`src/rtl/regfile_ckpt.sv`:
```
// regfile_ckpt: 2R/1W register file with a shadow checkpoint bank and NREG-cycle restore.
// Define REGFILE_WR_BYPASS_EN for same-cycle write-through on the read ports.
module regfile_ckpt #(
  parameter int WIDTH   = 16,
  parameter int NREG    = 8,
  parameter int AW      = $clog2(NREG),
  parameter int ZERO_R0 = 0
) (
  input  logic             clk,
  input  logic             rst,
  input  logic             wr_en,
  input  logic [AW-1:0]    wr_addr,
  input  logic [WIDTH-1:0] wr_data,
  input  logic [AW-1:0]    rd_addr0,
  output logic [WIDTH-1:0] rd_data0,
  input  logic [AW-1:0]    rd_addr1,
  output logic [WIDTH-1:0] rd_data1,
  input  logic             ckpt_save,
  input  logic             ckpt_restore,
  output logic             ckpt_valid,
  output logic             busy,
  output logic             restore_done
);

  localparam bit ZR = (ZERO_R0 != 0);
  localparam logic [AW-1:0] LAST = AW'(NREG - 1);

  typedef enum logic {
    S_IDLE,
    S_RESTORE
  } state_t;

  state_t state_q, state_d;

  logic [WIDTH-1:0] live_q   [NREG];
  logic [WIDTH-1:0] live_d   [NREG];
  logic [WIDTH-1:0] shadow_q [NREG];
  logic [WIDTH-1:0] shadow_d [NREG];
  logic [AW-1:0]    idx_q, idx_d;
  logic             valid_q, valid_d;
  logic             done_d;

  always_comb begin
    state_d  = state_q;
    live_d   = live_q;
    shadow_d = shadow_q;
    idx_d    = idx_q;
    valid_d  = valid_q;
    done_d   = 1'b0;
    unique case (state_q)
      S_IDLE: begin
        if (wr_en && !(ZR && wr_addr == '0)) begin
          live_d[wr_addr] = wr_data;
        end
        // restore beats save; the save reads live_q so it sees pre-write data
        if (ckpt_restore && valid_q) begin
          state_d = S_RESTORE;
          idx_d   = '0;
        end else if (ckpt_save) begin
          shadow_d = live_q;
          valid_d  = 1'b1;
        end
      end
      S_RESTORE: begin
        if (!(ZR && idx_q == '0)) begin
          live_d[idx_q] = shadow_q[idx_q];
        end
        idx_d = idx_q + AW'(1);
        if (idx_q == LAST) begin
          done_d  = 1'b1;
          state_d = S_IDLE;
        end
      end
      default: state_d = S_IDLE;
    endcase
  end

  always_ff @(posedge clk or negedge rst) begin
    if (!rst) begin
      state_q <= S_IDLE;
      idx_q   <= '0;
      valid_q <= 1'b0;
      for (int i = 0; i < NREG; i++) begin
        live_q[i]   <= '0;
        shadow_q[i] <= '0;
      end
    end else begin
      state_q  <= state_d;
      idx_q    <= idx_d;
      valid_q  <= valid_d;
      live_q   <= live_d;
      shadow_q <= shadow_d;
    end
  end

  assign ckpt_valid   = valid_q;
  assign busy         = (state_q == S_RESTORE);
  assign restore_done = done_d;

  always_comb begin
    rd_data0 = live_q[rd_addr0];
`ifdef REGFILE_WR_BYPASS_EN
    if (wr_en && !busy && wr_addr == rd_addr0) begin
      rd_data0 = wr_data;
    end
`endif
    if (ZR && rd_addr0 == '0) begin
      rd_data0 = '0;
    end
  end

  always_comb begin
    rd_data1 = live_q[rd_addr1];
`ifdef REGFILE_WR_BYPASS_EN
    if (wr_en && !busy && wr_addr == rd_addr1) begin
      rd_data1 = wr_data;
    end
`endif
    if (ZR && rd_addr1 == '0) begin
      rd_data1 = '0;
    end
  end

endmodule

```
`config.mk`:
```
export PLATFORM = asap7
export DESIGN_NAME = regfile_ckpt
export DESIGN_NICKNAME = d
export VERILOG_FILES = /design/src/rtl/regfile_ckpt.sv
export SDC_FILE = /design/constraint.sdc
export NUM_CORES = 1
export LEC_CHECK = 0
export ABC_CLOCK_PERIOD_IN_PS = 280
export BUFFER_PORTS_ARGS = -buffer_cell BUFx2_ASAP7_75t_R
export CORE_MARGIN = 1.2
export CORE_UTILIZATION = 47
export CORNER = TC
export DETAILED_ROUTE_END_ITERATION = 7
export PLACE_DENSITY = 0.66
export SKIP_LAST_GASP = 1
export SYNTH_ARGS = -nofsm -noshare
export SYNTH_HDL_FRONTEND = slang
export SYNTH_SLANG_ARGS = --single-unit
export TNS_END_PERCENT = 50
```
`constraint.sdc`:
```
# times in ps, capacitances in fF
create_clock -name clk -period 280 [get_ports clk]
set_input_delay 14 -clock clk [delete_from_list [all_inputs] [get_ports clk]]
set_output_delay 14 -clock clk [all_outputs]
set_load 2 [all_outputs]
```
# Word level (Yosys, flattened, before mapping)
# Index checks and enable logic that the tools add are counted.
# W data, S select, Z words.
classes:
  add_sub_neg: 1
  mux: 24
  n_reduce_logical: 4
  order_cmp: 6
  n_eq_ne: 3
  n_bitwise: 6
ops:
  columns: ["op", "n"]
  rows:
  - ["$bwmux W128", 2]
  - ["$pmux W128 S2", 1]
  - ["$bmux W16 S3", 3]
  - ["$mux W128", 1]
  - ["$mux W16", 8]
  - ["$demux W16 S3", 2]
  - ["$ge A4 B4 Y1 const B", 4]
  - ["$not A3 Y4", 4]
  - ["$lt A4 B1 Y1 const B", 2]
  - ["$pmux W3 S2", 1]
  - ["$mux W1", 4]
  - ["$ne A2 B2 Y1 const B", 2]
  - ["$add A3 B1 Y3 const B", 1]
  - ["$eq A3 B3 Y1 const B", 1]
  - ["$logic_and A1 B1 Y1", 3]
  - ["$mux W3", 1]
  - ["$reduce_and A3 Y1", 1]
  - ["$not A1 Y1", 2]
  - ["$pmux W1 S2", 1]
totals:
  ff_bits: 261
  wordCells: 63
  in_bits: 30
  output_inout_bits: 35

# Depth between registers and ports, before layout
logic_depth:
  word_depth: 8
  mapped_depth: 8
  depth_no_buf: 4

# Least setup slack after synthesis
# OpenSTA, ideal clock, no wires.
synth_path:
  kind: "register to register"
  start: "reg state_q, in the netlist busy"
  end: "reg shadow_q[47] in the netlist's numbering"
  n_path_buf: 4
  slack_ps: 27.8
  t_arrival_ps: 233.3
  required_time_ps: 261.1
  stages_incl_launch_ff: 8
  synth_period_minus_slack_ps: 252.2
  setup_ps: 18.9
  path_cell_list: "DFFASRHQNx1 > BUFx12f > OA211x2 > BUFx3 > BUFx12f > BUFx12f > NAND2x1 > OA21x2"
synth_via:
  elab_chain_cells: 2
synth_lines:
  columns: ["item", "line", "rtl"]
  rows:
  - ["start: declaration", "33", "state_t state_q, state_d;"]
  - ["start signal: assignment", "88", "state_q <= state_d;"]
  - ["$not A1 Y1 (no source line)", null, null]
  - ["$reduce_and A3 Y1 (no source line)", null, null]
  - ["end signal: assignment", "92", "shadow_q <= shadow_d;"]
  - ["end: declaration", "37", "logic [WIDTH-1:0] shadow_q [NREG];"]
# No other way between the ends.
# A chain may end at the register's enable or synchronous reset.

# Worst setup path in the final report
layout_path:
  start: "reg live_q[47] in the netlist's numbering"
  end: "out rd_data0[15]"
layout_via:
  elab_chain_cells: 3
layout_lines:
  columns: ["item", "line", "rtl"]
  rows:
  - ["start: declaration", "35", "logic [WIDTH-1:0] live_q [NREG];"]
  - ["start signal: assignment", "91", "live_q <= live_d;"]
  - ["$bmux W16 S3", "101", "rd_data0 = live_q[rd_addr0];"]
  - ["$mux W16 (implied by the code) (2 in a row)", "101", null]
  - ["end: declaration", "15", "output logic [WIDTH-1:0] rd_data0,"]
# No other way between the ends. The select of a mux whose other input is x is not followed.

==> results.py <==
metrics = {
    "sta": {
        "max_clock_freq_mhz": 3300,
        "post-route-worst-setup-slack_ps": -22.7,
        "whs_ps": 3.61,
        "timing.final.max_slew_violations": 0,
        "clock-skew-final_ps": 8.11,
        "slew_headroom_pct": 53.8,
        "worst-slew-pin-transition_ps": 148,
        "finalHoldViolCount": 0,
        "unrepaired_setup_endpoints_after_global_routing": "true",
        "final.period_utilization_pct": 108,
        "min_tclk_post_route_ps": 303,
        "report.final.setup_viol": 44,
    },
    "worst_setup_path": {
        "timing.setup.critical_path_class": "flip-flop to primary output",
        "worstReg2RegStart": "idx_q[1]",
        "rr_endpoint": "live_q[8]",
        "cp_max_fo": 4,
        "end_kind": "primary output",
        "slowest_stage": "DFFASRHQNx1_ASAP7_75t_R",
        "setup.worst_path.start": "live_q[47]",
        "worstSetupStartpointType": "flip-flop",
        "setup.worst_path.end": "rd_data0[15]",
        "crit_arrival_ps": 289,
        "timing.reg2reg.setup_slack_ps": -7,
        "worst-r2r-cell-count": 5,
        "critical-path-max-stage-delay_ps": 74,
        "critPathRequiredTime_ps": 266,
        "crit_path_cell_chain": "NAND2x1, OA211x2, OR3x1, OA21x2, BUFx6f",
    },
    "layout": {
        "area.sequential_um2": 98.9,
        "final_net_count": 2058,
        "multiInputGateArea_um2": 102,
        "final_cell_count_no_fill": 2198,
        "number_of_antenna_diodes": 0,
        "n_fill_cell": 2421,
        "synthToLayoutAreaGrowth_pct": 16.2,
        "post_route_cells_drive_above_1_share_pct": 29.9,
        "final_cell_area_um2": 262,
    },
    "drt": {
        "routed-via-count": 18100,
        "drt_wl_total_um": 6260,
        "antenna_violating_nets_left": 0,
        "route.detailed.vias_per_inst": 8.23,
        "drt_drc_violations_left": 0,
        "drt_first_iter_violations": 577,
        "wl_per_cell_um": 2.85,
        "drt_pre_antenna_iters": 5,
    },
    "run_status": {
        "run_status": "finished, violations left",
        "failed_checks": "negative setup slack",
    },
    "clock_network": {
        "cts_tree": "done",
        "cts-htree-levels": 1,
        "ctsLongestPathBuffers": 3,
        "clk_pin_slew_worst_paths_ps": 16,
        "root_buffer": "BUFx8_ASAP7_75t_R",
        "worst_skew_pair.late_latency_ps": 87,
        "cts-buffers-inserted": 17,
        "tritoncts_num_sinks": 261,
    },
    "placement": {
        "dpl.hpwl_um": 4240,
        "dp_worst_setup_slack_ps": 5.44,
        "weighted_congestion_at_the_end_of_routability_driven_global_placement": 0.592,
        "post_dp_cell_area_um2": 244,
        "port_buffers": 64,
        "place.detailed.instances": 2061,
    },
    "die": {
        "die_area_um2": 590,
        "start_util_pct": 47.8,
        "die-height_um": 24.3,
        "boundaryPins": 65,
        "core_area_um2": 471,
        "die_w_um": 24.3,
        "placementRows": 80,
    },
    "pwr": {
        "pwr-share-comb_pct": 47.3,
        "p_int_w": 0.00388,
        "worst_ir_drop_vdd_v": 0.0153,
        "p_sw_w": 0.00227,
        "seq_power_share_pct": 37.9,
        "power_per_cell_area_mw_per_mm2": 23500,
        "p_leak_nw": 188,
        "swShare_pct": 36.9,
        "p_total_w": 0.00615,
        "clockPowerShare_pct": 14.8,
    },
    "flow_run": {
        "cap_viol_max_count": 0,
    },
    "synthesis": {
        "syn_avg_cell_area_um2": 0.138,
        "synth_flop_cell": "DFFASRHQNx1_ASAP7_75t_R",
        "synth-adder-area-share_pct": 0,
        "synthesis.yosys.warnings": 1,
        "synth.ff_latch_count": 261,
        "synth_simple_gate_area_share_pct": 18.6,
        "synth_xor_area_share_pct": 0.142,
        "synth_cell_type_count": 35,
        "synth-seq-area-share_pct": 43.9,
        "syn_inst": 1628,
        "synth_area_um2": 225,
        "synth_compound_gate_area_share_pct": 26.6,
        "synth_async_sr_flop_share_pct": 100,
        "synth_comb_area_leader": "compound AO/OA/AOI/OAI gates",
    },
    "min_path": {
        "worstHoldPathType": "input port to flip-flop",
    },
    "global_routing": {
        "global_route.overflow_total": 0,
        "global_route_wire_length_before_repair_um": 9140,
        "via_count_of_the_first_global_routing_pass": 15200,
        "track_usage_pct": 12.3,
        "maximum_number_of_pins_on_one_net_before_global_route_repair": 63,
    },
}
[cell usage after synthesis (8+ instances only)]
| cell type | instances | area [um2] |
|---|---|---|
| DFFASRHQNx1_ASAP7_75t_R | 261 | 98.9 |
| INVx1_ASAP7_75t_R | 242 | 10.6 |
| NAND2x1_ASAP7_75t_R | 183 | 16.0 |
| OA21x2_ASAP7_75t_R | 118 | 12.0 |
| AO21x1_ASAP7_75t_R | 100 | 8.75 |
| OA211x2_ASAP7_75t_R | 97 | 11.3 |
| BUFx2_ASAP7_75t_R | 94 | 6.85 |
| AND4x1_ASAP7_75t_R | 69 | 7.04 |
| AO221x1_ASAP7_75t_R | 66 | 9.62 |
| NOR2x1_ASAP7_75t_R | 62 | 5.42 |
| AND2x2_ASAP7_75t_R | 57 | 4.99 |
| AOI21x1_ASAP7_75t_R | 43 | 5.02 |
| AO22x1_ASAP7_75t_R | 32 | 4.20 |
| AO22x2_ASAP7_75t_R | 32 | 4.67 |
| OR3x1_ASAP7_75t_R | 32 | 2.80 |
| BUFx3_ASAP7_75t_R | 31 | 2.71 |
| AO32x1_ASAP7_75t_R | 28 | 3.27 |
| AND5x1_ASAP7_75t_R | 16 | 1.87 |
| OR4x1_ASAP7_75t_R | 14 | 1.43 |
| AND3x1_ASAP7_75t_R | 13 | 1.14 |
| BUFx12f_ASAP7_75t_R | 13 | 3.41 |
| OAI21x1_ASAP7_75t_R | 8 | 0.933 |
[worst max-delay path, delay by kind of cell, from the launching register on]
family	cells	cell delay, ps
flops	1	74
compound gates	2	61
simple gates	2	46
buf+inv	1	20
[through the flow]
step	setup TNS, ps	utilization (%)
after global placement	0	51.7
after floorplan	0	-
final	-636	55.5
after CTS	-765	54.6
after detailed placement	0	51.7
after global routing	-936	55.5
[power by group through the flow]
| stage | combinational, W | sequential [W] | clock, W |
|---|---|---|---|
| after global routing | 0.00302 | 0.00236 | 0.000943 |
| after CTS | 0.00274 | 0.00234 | 0.000910 |
| after detailed placement | 0.00260 | 0.00238 | 0 |
| after global placement | 0.00257 | 0.00237 | 0 |
| after floorplan | 0.00218 | 0.00232 | 0 |
| final | 0.00291 | 0.00233 | 0.000910 |
[layout make-up]
| type | instances | share of cell area (%) |
|---|---|---|
| tap | 160 | 1.78 |
| timing repair buffer | 263 | 10.2 |
| inverter | 243 | 4.09 |
| sequential | 261 | 37.8 |
| clock inverter | 4 | 0.234 |
| clock buffer | 25 | 2.49 |
| tie | 261 | 4.36 |
| multi-input combinational | 981 | 39.0 |
[worst min-delay path by stage]
| stage | endpoint | from | slack, ps | cells after the start |
|---|---|---|---|---|
| 2_1_floorplan | busy | rst | -7 | 0 |
| 3_3_place_gp | live_q[116] | rst | 31 | 1 |
| 3_5_place_dp | shadow_q[116] | rst | 31 | 1 |
| 4_1_cts | busy | rst | 0.1 | 5 |
| 5_1_grt | live_q[72] | wr_data[8] | 0.005 | 4 |
| 6_report | ckpt_valid | ckpt_save | 4 | 5 |
[logic make-up (layout without fill, tap and decap cells)]
family / Yosys count / after routing
other: 1 / 261
XOR/XNOR: 2 / 2
AO/OA/AOI/OAI: 524 / 524
flip-flops: 261 / 261
AND/OR/NAND/NOR: 455 / 455
buffers and inverters: 385 / 535
[registers in the layout (all words and copies together) (netlist names)]
register and count:
busy 1, live_q 128, idx_q 3, shadow_q 128
ckpt_valid 1
[layout by cell type, fill, tap and decap left out, types with 4 or more instances in the layout]
cell type / n
DFFASRHQNx1_ASAP7_75t_R: 261
TIEHIx1_ASAP7_75t_R: 261
INVx1_ASAP7_75t_R: 240
NAND2x1_ASAP7_75t_R: 183
OA21x2_ASAP7_75t_R: 118
AO21x1_ASAP7_75t_R: 100
BUFx3_ASAP7_75t_R: 100
OA211x2_ASAP7_75t_R: 97
BUFx2_ASAP7_75t_R: 80
BUFx6f_ASAP7_75t_R: 80
AND4x1_ASAP7_75t_R: 69
AO221x1_ASAP7_75t_R: 66
NOR2x1_ASAP7_75t_R: 62
AND2x2_ASAP7_75t_R: 57
AOI21x1_ASAP7_75t_R: 43
OR3x1_ASAP7_75t_R: 32
AO22x2_ASAP7_75t_R: 32
AO22x1_ASAP7_75t_R: 32
AO32x1_ASAP7_75t_R: 28
AND5x1_ASAP7_75t_R: 16
OR4x1_ASAP7_75t_R: 14
BUFx16f_ASAP7_75t_R: 14
AND3x1_ASAP7_75t_R: 13
BUFx8_ASAP7_75t_R: 10
OAI21x1_ASAP7_75t_R: 8
BUFx10_ASAP7_75t_R: 4
[per-layer routing]
layer	track usage [%]	wire, um
M6	0	0
M3	26.6	3230
M5	1.91	161
M7	0	0
M2	28.5	2040
M4	2.92	829
[what timing repair did]
item | in CTS | in global routing
endpoints found under the setup margin | 33 | 69
pin swaps | 33 | 40
hold endpoints to repair | 256 | 6
hold buffers | 47 | 2
setup buffers | 25 | 34
(Power assumes the default switching activity.)
